`src/rtl/trb_rw_scheduler_pkg.sv`:
```
// Shared constants and types for the trace-memory read/write slot scheduler.
package trb_rw_scheduler_pkg;

    localparam int TRB_DEPTH     = 8;
    localparam int TRB_MAX_BURST = 4;

    typedef enum logic {
        SLOT_READ  = 1'b0,
        SLOT_WRITE = 1'b1
    } rw_slot_t;

endpackage

```
`src/rtl/trb_rw_scheduler_if.sv`:
```
// Control and status bundle between the logger and the read/write slot scheduler.
interface trb_rw_scheduler_if #(
    parameter int DEPTH = 8
);
    localparam int FW = $clog2(DEPTH) + 1;

    logic          enable_i;
    logic          flush_i;
    logic          overwrite_i;
    logic          write_req_i;
    logic          read_req_i;
    logic          rw_turn_o;
    logic          write_allow_o;
    logic          read_allow_o;
    logic [FW-1:0] fill_o;
    logic          full_o;
    logic          empty_o;
    logic          drop_o;

    modport master (
        output enable_i, flush_i, overwrite_i, write_req_i, read_req_i,
        input  rw_turn_o, write_allow_o, read_allow_o, fill_o, full_o, empty_o, drop_o
    );

    modport slave (
        input  enable_i, flush_i, overwrite_i, write_req_i, read_req_i,
        output rw_turn_o, write_allow_o, read_allow_o, fill_o, full_o, empty_o, drop_o
    );

endinterface

```
`src/rtl/trb_rw_scheduler_fill_counter.sv`:
```
// Occupancy counter for the trace memory: 0..DEPTH with clear, hold-on-full
// for overwrite writes, and registered full/empty flags.
module trb_fill_counter #(
    parameter int DEPTH = 8,
    localparam int FW   = $clog2(DEPTH) + 1
) (
    input  logic          clk_i,
    input  logic          rst_i,
    input  logic          clear_i,
    input  logic          incr_i,
    input  logic          decr_i,
    input  logic          hold_i,
    output logic [FW-1:0] fill_o,
    output logic          full_o,
    output logic          empty_o
);

    logic [FW-1:0] fill_q, fill_d;
    logic          full_q, empty_q;

    // An overwrite write replaces the oldest entry, so occupancy stays put.
    always_comb begin
        fill_d = fill_q;
        if (clear_i) begin
            fill_d = '0;
        end else if (incr_i && !hold_i) begin
            fill_d = fill_q + FW'(1);
        end else if (decr_i) begin
            fill_d = fill_q - FW'(1);
        end
    end

    always_ff @(posedge clk_i) begin
        if (rst_i) begin
            fill_q  <= '0;
            full_q  <= 1'b0;
            empty_q <= 1'b1;
        end else begin
            fill_q  <= fill_d;
            full_q  <= (fill_d == FW'(DEPTH));
            empty_q <= (fill_d == '0);
        end
    end

    assign fill_o  = fill_q;
    assign full_o  = full_q;
    assign empty_o = empty_q;

endmodule

```
`src/rtl/trb_rw_scheduler.sv`:
```
// Weighted round-robin slot scheduler for the single-port trace memory:
// at most one read or write grant per cycle, bounded by occupancy.
module trb_rw_scheduler
    import trb_rw_scheduler_pkg::*;
#(
    parameter int DEPTH     = TRB_DEPTH,
    parameter int MAX_BURST = TRB_MAX_BURST
) (
    input  logic                clk_i,
    input  logic                rst_i,
    trb_rw_scheduler_if.slave   bus
);

    localparam int FW = $clog2(DEPTH) + 1;
    localparam int CW = $clog2(MAX_BURST + 1);

    rw_slot_t      lastSlot_q, lastSlot_d;
    logic [CW-1:0] burstCnt_q, burstCnt_d;
    logic          writeAllow_q, readAllow_q, drop_q;

    logic [FW-1:0] fill;
    logic          full, empty;
    logic          writeElig, readElig, grantWrite, grantRead, burstOpen;
    rw_slot_t      grantSlot;

    assign writeElig = bus.write_req_i && (!full || bus.overwrite_i);
    assign readElig  = bus.read_req_i && !empty;
    assign burstOpen = (burstCnt_q < CW'(MAX_BURST));

    // With both sides eligible the last type keeps the slot until its burst is spent.
    always_comb begin
        grantWrite = 1'b0;
        grantRead  = 1'b0;
        if (bus.enable_i && !bus.flush_i) begin
            if (writeElig && readElig) begin
                if ((lastSlot_q == SLOT_WRITE) == burstOpen) begin
                    grantWrite = 1'b1;
                end else begin
                    grantRead = 1'b1;
                end
            end else begin
                grantWrite = writeElig;
                grantRead  = readElig;
            end
        end
    end

    assign grantSlot = grantWrite ? SLOT_WRITE : SLOT_READ;

    always_comb begin
        lastSlot_d = lastSlot_q;
        burstCnt_d = burstCnt_q;
        if (bus.flush_i) begin
            lastSlot_d = SLOT_WRITE;
            burstCnt_d = '0;
        end else if (grantWrite || grantRead) begin
            if (grantSlot == lastSlot_q) begin
                if (burstOpen) begin
                    burstCnt_d = burstCnt_q + CW'(1);
                end
            end else begin
                lastSlot_d = grantSlot;
                burstCnt_d = CW'(1);
            end
        end
    end

    always_ff @(posedge clk_i) begin
        if (rst_i) begin
            lastSlot_q   <= SLOT_WRITE;
            burstCnt_q   <= '0;
            writeAllow_q <= 1'b0;
            readAllow_q  <= 1'b0;
            drop_q       <= 1'b0;
        end else begin
            lastSlot_q   <= lastSlot_d;
            burstCnt_q   <= burstCnt_d;
            writeAllow_q <= grantWrite;
            readAllow_q  <= grantRead;
            drop_q       <= grantWrite && full;
        end
    end

    trb_fill_counter #(
        .DEPTH (DEPTH)
    ) u_fill (
        .clk_i   (clk_i),
        .rst_i   (rst_i),
        .clear_i (bus.flush_i),
        .incr_i  (grantWrite),
        .decr_i  (grantRead),
        .hold_i  (grantWrite && full),
        .fill_o  (fill),
        .full_o  (full),
        .empty_o (empty)
    );

    assign bus.rw_turn_o     = lastSlot_q;
    assign bus.write_allow_o = writeAllow_q;
    assign bus.read_allow_o  = readAllow_q;
    assign bus.drop_o        = drop_q;
    assign bus.fill_o        = fill;
    assign bus.full_o        = full;
    assign bus.empty_o       = empty;

endmodule

```
`src/flat_wrapper.sv`:
```
// flat-port wrapper written by rule: the top's interface ports become plain ports
module trb_rw_scheduler_flat import trb_rw_scheduler_pkg::*;
#(
    parameter int DEPTH     = TRB_DEPTH,
    parameter int MAX_BURST = TRB_MAX_BURST
)
  (clk_i, rst_i, bus_enable_i, bus_flush_i, bus_overwrite_i, bus_write_req_i, bus_read_req_i, bus_rw_turn_o, bus_write_allow_o, bus_read_allow_o, bus_fill_o, bus_full_o, bus_empty_o, bus_drop_o);
  trb_rw_scheduler_if #(.DEPTH(DEPTH)) bus_i ();
  input  logic clk_i;
  input  logic rst_i;
  input wire logic [$bits(bus_i.enable_i)-1:0] bus_enable_i;
  input wire logic [$bits(bus_i.flush_i)-1:0] bus_flush_i;
  input wire logic [$bits(bus_i.overwrite_i)-1:0] bus_overwrite_i;
  input wire logic [$bits(bus_i.write_req_i)-1:0] bus_write_req_i;
  input wire logic [$bits(bus_i.read_req_i)-1:0] bus_read_req_i;
  output wire logic [$bits(bus_i.rw_turn_o)-1:0] bus_rw_turn_o;
  output wire logic [$bits(bus_i.write_allow_o)-1:0] bus_write_allow_o;
  output wire logic [$bits(bus_i.read_allow_o)-1:0] bus_read_allow_o;
  output wire logic [$bits(bus_i.fill_o)-1:0] bus_fill_o;
  output wire logic [$bits(bus_i.full_o)-1:0] bus_full_o;
  output wire logic [$bits(bus_i.empty_o)-1:0] bus_empty_o;
  output wire logic [$bits(bus_i.drop_o)-1:0] bus_drop_o;
  assign bus_i.enable_i = bus_enable_i;
  assign bus_i.flush_i = bus_flush_i;
  assign bus_i.overwrite_i = bus_overwrite_i;
  assign bus_i.write_req_i = bus_write_req_i;
  assign bus_i.read_req_i = bus_read_req_i;
  assign bus_rw_turn_o = bus_i.rw_turn_o;
  assign bus_write_allow_o = bus_i.write_allow_o;
  assign bus_read_allow_o = bus_i.read_allow_o;
  assign bus_fill_o = bus_i.fill_o;
  assign bus_full_o = bus_i.full_o;
  assign bus_empty_o = bus_i.empty_o;
  assign bus_drop_o = bus_i.drop_o;
  trb_rw_scheduler #(.DEPTH(DEPTH), .MAX_BURST(MAX_BURST)) u_core (.clk_i(clk_i), .rst_i(rst_i), .bus(bus_i));
endmodule
```
`config.mk`:
```
export PLATFORM = ihp-sg13g2
export DESIGN_NAME = trb_rw_scheduler_flat
export DESIGN_NICKNAME = d
export VERILOG_FILES = /design/src/rtl/trb_rw_scheduler_pkg.sv /design/src/rtl/trb_rw_scheduler_if.sv /design/src/rtl/trb_rw_scheduler_fill_counter.sv /design/src/rtl/trb_rw_scheduler.sv /design/src/flat_wrapper.sv
export SDC_FILE = /design/constraint.sdc
export NUM_CORES = 1
export LEC_CHECK = 0
export ABC_CLOCK_PERIOD_IN_PS = 2490
export BUFFER_PORTS_ARGS = -buffer_cell sg13g2_buf_4
export CAP_MARGIN = 20
export CORE_AREA = 17 17 80 83
export DETAILED_ROUTE_END_ITERATION = 8
export DIE_AREA = 0 0 97 100
export GPL_TIMING_DRIVEN = 0
export SYNTH_ARGS = -nofsm -noshare
export SYNTH_HDL_FRONTEND = slang
export SYNTH_HIERARCHICAL = 1
export SYNTH_SLANG_ARGS = --single-unit
```
`constraint.sdc`:
```
create_clock -name clk_i -period 2.49 [get_ports clk_i]
set_clock_uncertainty 0.15 [all_clocks]
set_input_delay 0.498 -clock clk_i [delete_from_list [all_inputs] [get_ports clk_i]]
set_output_delay 0.498 -clock clk_i [all_outputs]
set_load 0.03 [all_outputs]
```
==> impl_results.md, run 1 <==
* Area leader, netlist: dfrbpq_1
* Die span in y at 100 µm
* Peak VDD IR at 439 µV
* Gpl congestion at 0.455
* Initial antenna violation count at 0
* TritonRoute pass-1 iters at 4
* Yosys Warn Count at 5
* R2R depth at 9
* Share of cells above drive strength 1 at 0.267
* CTS Buf Count at 3
* CTS HTree Levels at 1
* R2r endpoint: u_core/u_fill/empty_o
* Sw frac at 0.160
* Clock share of power at 0.186
* Total setup buffers inserted after CTS at 0
* Relative slew slack at 0.917
* Internal power at 0.000317 W
* RSZ-0062 raised after global routing: false
* Via count at 598
* # rows at 16
* Drt wl/cell at 19.3 µm
* Drt drc at 0
* Crit-path max FO at 7
* Worst Setup End Kind: register
* Largest net degree at the start of global routing at 8
* Clock latency on the worst-skew pair at 0.18 ns
* Period utilization at 0.685
* Placed cells at 112
* Slew @ Worst Pin at 0.208 ns
* Critical Setup Path Class: input pin to register
* Overall Power at 0.000377 W
* Core Region at 0.00377 mm²
* Post-route insts no fill at 116
* Area of the die at 0.00970 mm²
* Worst Hold Depth at 2
* PwrDens at 219 mW/mm²
* Multi-input logic area at 706 µm²
* Unique cell type count in the Yosys netlist at 30
* Setup_tns at 0 ns
* Worst min path class: register to register
* Reg2reg start: u_core/bus.rw_turn_o
* Resized cells post-CTS at 0
* Post-synth top area share at 0.462
* Buffers on Ports at 16
* Largest cells by area after synthesis: dfrbpq_1 (46%), nor2_1 (5.8%), nand3_1 (5.3%), xor2_1 (3.2%), mux2_2 (2.9%)
* WL final at 2240 µm
* Comb power frac at 0.076
* Min-delay src: u_core/burstCnt_q[0]
* Synth-to-layout area growth at 25.0%
* Final hold violations at 0
* CTS tree: done
* Number of tapcells at 0
* Boundary pin count at 17
* Worst-path clk slew at 0.08 ns
* CTS sink cnt at 13
* Syn avg cell area at 16.2 µm²
* Run status: complete, no violations
* Clock Root Buffer: buf_2
* Max Fclk at 0.586 GHz
* CTS Hold Bufs at 0
* Synthesized area at 0.00138 mm²
* Syn Inst Count at 85
* Die Wd at 97 µm
* Startpoint Class: input pin
* Area after DPL at 0.00169 mm²
* Register bit total from synthesis at 13
* Hold EP: u_core/burstCnt_q[0]
* Maxcap violations at 0
* Final WS setup at 0.785 ns
* DR iter-0 viols at 43
* Max-slew violations at 0
* Flop-to-flop setup slack at 0.91 ns
* Maximum root-to-sink buffer count at 2
* First-pass GRT wire length at 3770 µm
* Ys flop type: dfrbpq_1
* Starting density of the core at 0.365
* Leakage power at 134 nW
* # setup viols final at 0
* Critical Path AT at 1.63 ns
* Overall Global Routing Usage at 0.0358
* Post-DP HPWL at 1810 µm
* NetSw at 0.0000604 W
* Period minus WS final at 1.71 ns
* Seq. cell area at 637 µm²
* Vias in the first global route at 615
* Ant. Diodes at 0
* Critical Path RT at 2.41 ns
* Fin area at 0.00172 mm²
* Max-fanout violation count at 0
* Sequential share of the synthesized area at 0.462
* Total gr overflow at 0
* Sequential Power Share at 0.738
* Fin nets at 124
* Vias/cell at 5.16
* ANT nets after route at 0
* Filler cell count at 239
* Setup Slack @ Placement at 0.590 ns
layout by cell type (no fill, tap or decap), drive strengths merged:
cell type / count
a21o: 2
a21oi: 2
a221oi: 2
a22oi: 1
and2: 3
and3: 1
and4: 1
buf: 19
dfrbpq: 13
inv: 5
mux2: 3
nand2: 4
nand2b: 6
nand3: 8
nand3b: 1
nand4: 1
nor2: 11
nor2b: 4
nor3: 2
o21ai: 4
or2: 3
or3: 1
or4: 2
tiehi: 13
xnor2: 1
xor2: 3
layout make-up:
class                   count  share of cell area
flip-flops and latches     13               0.369
tie cells                  13              0.0547
multi-input cells          66               0.409
clock inverters             1             0.00316
repair buffers             16               0.135
clock buffers               3              0.0158
inverters                   4              0.0126
worst max-delay path: stages:
cell,delay (ns)
buf_4,0.07
nor2b_2,0.10
and3_2,0.18
nand2b_2,0.07
inv_1,0.06
nor2b_2,0.18
nand4_1,0.24
mux2_2,0.19
nand2_1,0.04
sequential cells by signal, summed over array words and instances, names as in the netlist:
signal,flops
u_core/bus.rw_turn_o,1
u_core/bus.read_allow_o,1
u_core/u_fill/empty_o,1
u_core/bus.write_allow_o,1
u_core/u_fill/full_o,1
u_core/u_fill/fill_o,4
u_core/bus.drop_o,1
u_core/burstCnt_q,3
per-stage QoR:
stage               hold slack, ns   util
finish                       0.181  0.457
global route                 0.228  0.457
CTS                          0.187  0.457
detailed placement           0.161  0.448
global placement             0.155  0.448
floorplan                    0.137      -
kinds of logic after synthesis:
kind of cell	synth area share
compound gates	0.0868
xor+xnor	0.0421
buf+inv	0.0158
flops	0.462
mux	0.0421
other cells	0.0105
simple gates	0.341
power by group through the flow:
stage	combinational, W	sequential, W	clock, W
after CTS	0.0000286	0.000278	0.0000759
after global placement	0.0000280	0.000285	0
after floorplan	0.0000157	0.000286	0
after global routing	0.0000316	0.000277	0.0000850
final	0.0000286	0.000278	0.0000703
after detailed placement	0.0000285	0.000285	0
cell usage after synthesis, types with 3 or more instances:
library cell,instances
inv_1,4
o21ai_1,4
nand2b_1,4
nand2_1,4
xor2_1,3
dfrbpq_1,13
nand3_1,8
nor2_1,11
and2_1,3
how the worst max path moves through the flow:
stage | cells after the start | slack (ns) | from | to
6_report | 9 | 0.78 | bus_enable_i | u_core/u_fill/empty_o
5_1_grt | 10 | 0.66 | bus_read_req_i | u_core/u_fill/fill_o[3]
4_1_cts | 10 | 0.78 | bus_enable_i | u_core/u_fill/fill_o[3]
3_5_place_dp | 10 | 0.59 | bus_enable_i | u_core/u_fill/fill_o[3]
3_3_place_gp | 9 | 0.62 | bus_enable_i | u_core/u_fill/empty_o
2_1_floorplan | 9 | 0.78 | bus_enable_i | u_core/u_fill/fill_o[3]
layer usage:
| layer | GRT usage | wire [µm] | up-vias |
|---|---|---|---|
| Metal1 | - | - | 350 |
| Metal5 | 0 | 0 | - |
| Metal2 | 0.103 | 1360 | 240 |
| Metal4 | 0 | 18 | 0 |
| Metal3 | 0.0482 | 859 | 8 |
(Power assumes the default switching activity.)
==> inputs of run 2 (changes only) <==
--- a/config.mk
+++ b/config.mk
@@ -5,7 +5,8 @@
 export SDC_FILE = /design/constraint.sdc
 export NUM_CORES = 1
 export LEC_CHECK = 0
-export ABC_CLOCK_PERIOD_IN_PS = 2490
+export ABC_AREA = 1
+export ABC_CLOCK_PERIOD_IN_PS = 1400
 export BUFFER_PORTS_ARGS = -buffer_cell sg13g2_buf_4
 export CAP_MARGIN = 20
 export CORE_AREA = 17 17 80 83
==> constraint.sdc (replaced) <==
create_clock -name clk_i -period 1.4 [get_ports clk_i]
set_clock_uncertainty 0.15 [all_clocks]
set_input_delay 0.28 -clock clk_i [delete_from_list [all_inputs] [get_ports clk_i]]
set_output_delay 0.28 -clock clk_i [all_outputs]
set_load 0.03 [all_outputs]
==> impl_results.md, run 2 <==
* Clock Root Buffer: buf_2
* Yosys Warn Count at 5
* WL final at 2530 µm
* Multi-input logic area at 673 µm²
* Synth cell count leaders: nand2_1 (20), inv_1 (15), dfrbpq_1 (13), nor2_1 (13), nand3_1 (11)
* Register bit total from synthesis at 13
* Largest register FFs at 4
* Worst path most repeated cell: nand2_2
* # rows at 16
* CTS Hold Bufs at 0
* CTS sink cnt at 13
* ANT nets after route at 0
* PwrDens at 378 mW/mm²
* Area of the die at 0.00970 mm²
* Largest net degree at the start of global routing at 9
* Drt drc at 0
* Relative slew slack at 0.918
* Most frequent cells in the layout: buf_4 (16), nand2_1 (16), inv_1 (15), buf_1 (15), tiehi (13)
* Period utilization at 1.03
* Reg2reg start: u_core/u_fill/full_o
* Syn avg cell area at 13.4 µm²
* Slew @ Worst Pin at 0.206 ns
* Run status: finished with violations
* Buffers on Ports at 16
* Critical Path RT at 1.31 ns
* Vias/cell at 4.87
* Failing checks: negative setup slack
* CP max stage cell: dfrbpq_2
* Number of tapcells at 0
* Die span in y at 100 µm
* Min-delay src: rst_i
* Final WS setup at -0.0351 ns
* Sw frac at 0.182
* Post-route insts no fill at 150
* Maxcap violations at 0
* Unique cell type count in the Yosys netlist at 22
* Core Region at 0.00377 mm²
* Worst-path clk slew at 0.08 ns
* Placed cells at 131
* Seq. cell area at 642 µm²
* Fin area at 0.00189 mm²
* Critical Path AT at 1.34 ns
* Clock latency on the worst-skew pair at 0.18 ns
* Vias in the first global route at 705
* Largest cells by area after synthesis: dfrbpq_1 (46%), nand2_1 (10%), nand3_1 (7.2%), nor2_1 (6.8%), inv_1 (5.9%)
* Initial antenna violation count at 0
* Area leader, netlist: dfrbpq_1
* Synthesized area at 0.00140 mm²
* Clock share of power at 0.178
* Ant. Diodes at 0
* Die Wd at 97 µm
* Area after DPL at 0.00171 mm²
* R2R depth at 13
* Comb power frac at 0.113
* Ys flop type: dfrbpq_1
* CTS HTree Levels at 1
* NetSw at 0.000130 W
* Crit-path max FO at 7
* First-pass GRT wire length at 4050 µm
* Sequential share of the synthesized area at 0.456
* RSZ-0062 raised after global routing: true
* Synth-to-layout area growth at 35.1%
* Overall Power at 0.000713 W
* Worst Setup End Kind: register
* Drt wl/cell at 16.9 µm
* Period minus WS final at 1.44 ns
* Leakage power at 127 nW
* Gpl congestion at 0.477
* # setup viols final at 2
* Peak VDD IR at 1780 µV
* Fin nets at 158
* CTS Buf Count at 3
* Syn Inst Count at 104
* Post-DP HPWL at 1830 µm
* Share of cells above drive strength 1 at 0.280
* DR iter-0 viols at 56
* CP cell instances: nand2_2 -> nand2_2 -> nor2_2 -> nand2_2 -> nor2_2 -> inv_4 -> nand2_2 -> buf_1 -> nand3b_1 -> nand3_1 -> nand2_1 -> nor2_2 -> nor2b_1
* Max-slew violations at 0
* CTS tree: done
* Filler cell count at 224
* Maximum root-to-sink buffer count at 2
* Boundary pin count at 17
* Final hold violations at 0
* Internal power at 0.000583 W
* Worst min path class: input pin to register
* Sequential Power Share at 0.709
* Most numerous cell in the Yosys netlist: nand2_1
* Max Fclk at 0.697 GHz
* Overall Global Routing Usage at 0.0393
* CP max stage delay at 0.20 ns
* Startpoint Class: register
* Starting density of the core at 0.370
* Crit path from: u_core/u_fill/full_o
* Total gr overflow at 0
* Critical Setup Path Class: register to register
* TritonRoute pass-1 iters at 4
* Post-synth top area share at 0.456
* Worst Hold Depth at 2
* Via count at 731
* Max-fanout violation count at 0
==> run 2: logic make-up (layout without fill, tap and decap cells) <==
| kind of cell | Yosys count | in the layout | synth area share |
|---|---|---|---|
| simple gates | 63 | 63 | 0.388 |
| buf+inv | 17 | 52 | 0.0715 |
| flops | 13 | 13 | 0.456 |
| compound gates | 6 | 6 | 0.0429 |
| xor+xnor | 3 | 3 | 0.0312 |
| other cells | 2 | 13 | 0.0104 |
==> run 2: worst max-delay path, delay by kind of cell, from the launching register on <==
kind          cells  cell delay [ns]
simple gates     11             0.84
flops             1             0.20
buf+inv           2             0.12
==> run 2: area by class of cell <==
cell class,count,share of cell area
repair buffers,31,0.181
clock inverters,1,0.00289
multi-input cells,72,0.357
flip-flops and latches,13,0.341
clock buffers,3,0.0144
inverters,17,0.0539
tie cells,13,0.0500
==> run 2: power groups by stage <==
| stage | clock (W) | combinational (W) | sequential [W] |
|---|---|---|---|
| final | 0.000127 | 0.0000809 | 0.000505 |
| after global routing | 0.000146 | 0.0000890 | 0.000504 |
| after CTS | 0.000135 | 0.0000759 | 0.000504 |
| after detailed placement | 0 | 0.0000717 | 0.000516 |
| after global placement | 0 | 0.0000704 | 0.000515 |
| after floorplan | 0 | 0.0000403 | 0.000520 |
==> run 2: repair_timing <==
item,4_1_cts,5_1_grt
setup endpoints to repair,3,9
resized for setup,5,5
pin swaps,3,10
setup buffers,10,8
==> run 2: per-layer routing <==
layer / part of all wire / track usage / wire (µm)
Metal4: 0.028 / 0 / 71
Metal5: 0 / 0 / 0
Metal3: 0.40 / 0.0555 / 1020
Metal2: 0.57 / 0.110 / 1440
==> run 2: final timing paths <==
kind                        endpoint  slack, ns
min          u_core/u_fill/fill_o[1]       0.11
max reg2reg     u_core/u_fill/full_o      -0.04
min reg2reg  u_core/u_fill/fill_o[2]       0.22
max             u_core/u_fill/full_o      -0.04
==> run 2: through the flow <==
step	setup WS, ns	TNS [ns]	hold slack (ns)	util
3_5_place_dp	-0.200	-0.756	0.158	0.454
3_3_place_gp	-0.184	-0.610	0.156	0.454
5_1_grt	-0.141	-0.356	0.106	0.500
2_1_floorplan	0.0103	0	0.137	-
6_report	-0.0351	-0.0547	0.109	0.500
4_1_cts	-0.00910	-0.0144	0.0979	0.486
==> inputs of run 3 (changes only) <==
--- a/config.mk
+++ b/config.mk
@@ -9,10 +9,13 @@
 export ABC_CLOCK_PERIOD_IN_PS = 1400
 export BUFFER_PORTS_ARGS = -buffer_cell sg13g2_buf_4
 export CAP_MARGIN = 20
+export CELL_PAD_IN_SITES_DETAIL_PLACEMENT = 1
+export CELL_PAD_IN_SITES_GLOBAL_PLACEMENT = 1
 export CORE_AREA = 17 17 80 83
 export DETAILED_ROUTE_END_ITERATION = 8
 export DIE_AREA = 0 0 97 100
 export GPL_TIMING_DRIVEN = 0
+export PLACE_DENSITY_LB_ADDON = 0.1
 export SYNTH_ARGS = -nofsm -noshare
 export SYNTH_HDL_FRONTEND = slang
 export SYNTH_HIERARCHICAL = 1
==> impl_results.md, run 3 (synthesized netlist as in run 2, its figures left out) <==
* CTS Buf Count at 3
* Largest register FFs at 4
* Internal power at 0.000588 W
* Crit-path max FO at 7
* Period minus WS final at 1.46 ns
* Overall Power at 0.000721 W
* # rows at 16
* Flop-to-flop setup slack at -0.06 ns
* Period utilization at 1.04
* CP max stage delay at 0.14 ns
* Sw frac at 0.185
* Comb power frac at 0.128
* Max-slew violations at 0
* Max-fanout violation count at 0
* Ant. Diodes at 0
* DR iter-0 viols at 49
* Largest net degree at the start of global routing at 9
* Max Fclk at 0.684 GHz
* DR WL Metal3 at 1140 µm
* Initial antenna violation count at 0
* Critical Path RT at 1.31 ns
* Vias/cell at 4.84
* Sequential Power Share at 0.700
* RSZ-0062 raised after global routing: true
* Max Used Layer: Metal4
* CP max stage cell: nand2_2
* Synth-to-layout area growth at 46.0%
* Clock Root Buffer: buf_2
* TritonRoute pass-1 iters at 4
* Slew @ Worst Pin at 0.153 ns
* CTS tree: done
* # setup viols final at 3
* Buffers on Ports at 16
* Commonest non-fill, non-tap cell in the layout: buf_1
* Number of tapcells at 0
* R2r endpoint: u_core/u_fill/full_o
* Setup Slack @ Placement at -0.223 ns
* Maximum root-to-sink buffer count at 2
* Critical Setup Path Class: input pin to register
* CTS Hold Bufs at 0
* Worst Setup End Kind: register
* ANT nets after route at 0
* WL final at 3270 µm
* Startpoint Class: input pin
* Total gr overflow at 0
* PwrDens at 354 mW/mm²
* Core Region at 0.00377 mm²
* Peak VDD IR at 3760 µV
* Critical Path AT at 1.37 ns
* Worst-path clk slew at 0.08 ns
* Drt wl/cell at 20.0 µm
* NetSw at 0.000133 W
* Final WS setup at -0.0621 ns
* R2R depth at 12
* Leakage power at 99.8 nW
* Share of cells above drive strength 1 at 0.335
* Clock share of power at 0.172
* Most frequent cells in the layout: buf_1 (26), buf_4 (16), inv_1 (14)
* Gpl congestion at 0.455
* Via count at 793
* Boundary pin count at 17
* Vias in the first global route at 822
* Metal2 wire length at 2050 µm
* Worst path most repeated cell: nor2_2
* CP cell instances: buf_4 -> nand2b_2 -> nor2_2 -> nand2_2 -> inv_2 -> nand2_2 -> nor2_2 -> a21oi_2 -> buf_1 -> nor2_2 -> nor2_1 -> nor2_2 -> nor2b_1
* Die span in y at 100 µm
* Final hold violations at 0
* Starting density of the core at 0.370
* Drt drc at 0
* CTS HTree Levels at 1
* Worst min path class: input pin to register
* Reg2reg start: u_core/bus.rw_turn_o
* Metal4 wire len at 82 µm
* Die Wd at 97 µm
* Post-DP HPWL at 2020 µm
* Relative slew slack at 0.939
* Maxcap violations at 0
* Crit path from: bus_flush_i
* Overall Global Routing Usage at 0.0498
* Filler cell count at 288
* Worst setup path endpoint: u_core/u_fill/full_o
* Area of the die at 0.00970 mm²
* First-pass GRT wire length at 5180 µm
* Final cell utilization of the core at 0.540
* Run status: finished with violations
* Fin nets at 172
* Failing checks: negative setup slack
* CTS sink cnt at 13
* Clock latency on the worst-skew pair at 0.17 ns
## run 3: changes by cell type in the layout (fill, tap and decap cells not counted), sizes merged
cell / delta
buf: +14
## run 3: layout make-up
cell class	instances	area, µm²	area share
clock inverters	1	5.44	0.00267
clock buffers	3	27.2	0.0134
tie cells	13	94.3	0.0463
multi-input cells	72	717	0.352
repair buffers	45	448	0.220
flip-flops and latches	13	642	0.315
inverters	17	103	0.0508
## run 3: worst min path at each step
stage / startpoint / to / cells past startpoint / slack, ns
finish: rst_i / u_core/u_fill/fill_o[1] / 2 / 0.12
global route: rst_i / u_core/u_fill/fill_o[0] / 2 / 0.12
CTS: rst_i / u_core/bus.write_allow_o / 2 / 0.11
detailed placement: u_core/burstCnt_q[2] / u_core/burstCnt_q[2] / 2 / 0.17
global placement: u_core/burstCnt_q[2] / u_core/burstCnt_q[2] / 2 / 0.15
floorplan: u_core/burstCnt_q[2] / u_core/burstCnt_q[2] / 2 / 0.14
## run 3: timing repair
item	CTS	global route
setup buffers	26	10
endpoints found under the hold margin	0	0
setup endpoints to repair	3	9
pin swaps	7	15
resized for setup	10	12
cloned	0	0
## run 3: metrics by stage
stage / std cells / TNS (ns) / hold WS, ns / cell area (µm²)
floorplan: 115 / 0 / 0.137 / 1480
global placement: 131 / -0.654 / 0.154 / 1710
detailed placement: 131 / -0.843 / 0.166 / 1710
CTS: 161 / -0.0160 / 0.107 / 1960
global route: 164 / -0.996 / 0.117 / 2040
finish: 164 / -0.149 / 0.121 / 2040
## run 3: routing by layer
metal / up-vias / GRT usage
Metal2: 343 / 0.145
Metal5: - / 0
Metal1: 437 / -
Metal4: 0 / 0.00639
Metal3: 13 / 0.0619
## run 3: power by group through the flow
stage	Combinational (W)	Clock [W]	Sequential (W)
final	0.0000923	0.000124	0.000505
after detailed placement	0.0000721	0	0.000516
after floorplan	0.0000403	0	0.000520
after global routing	0.000102	0.000145	0.000504
after global placement	0.0000715	0	0.000516
after CTS	0.0000820	0.000132	0.000504
## run 3: critical path, delay by kind of cell
family | cells | cell delay (ns)
buffers and inverters | 3 | 0.21
AO/OA/AOI/OAI | 1 | 0.05
AND/OR/NAND/NOR | 9 | 0.84
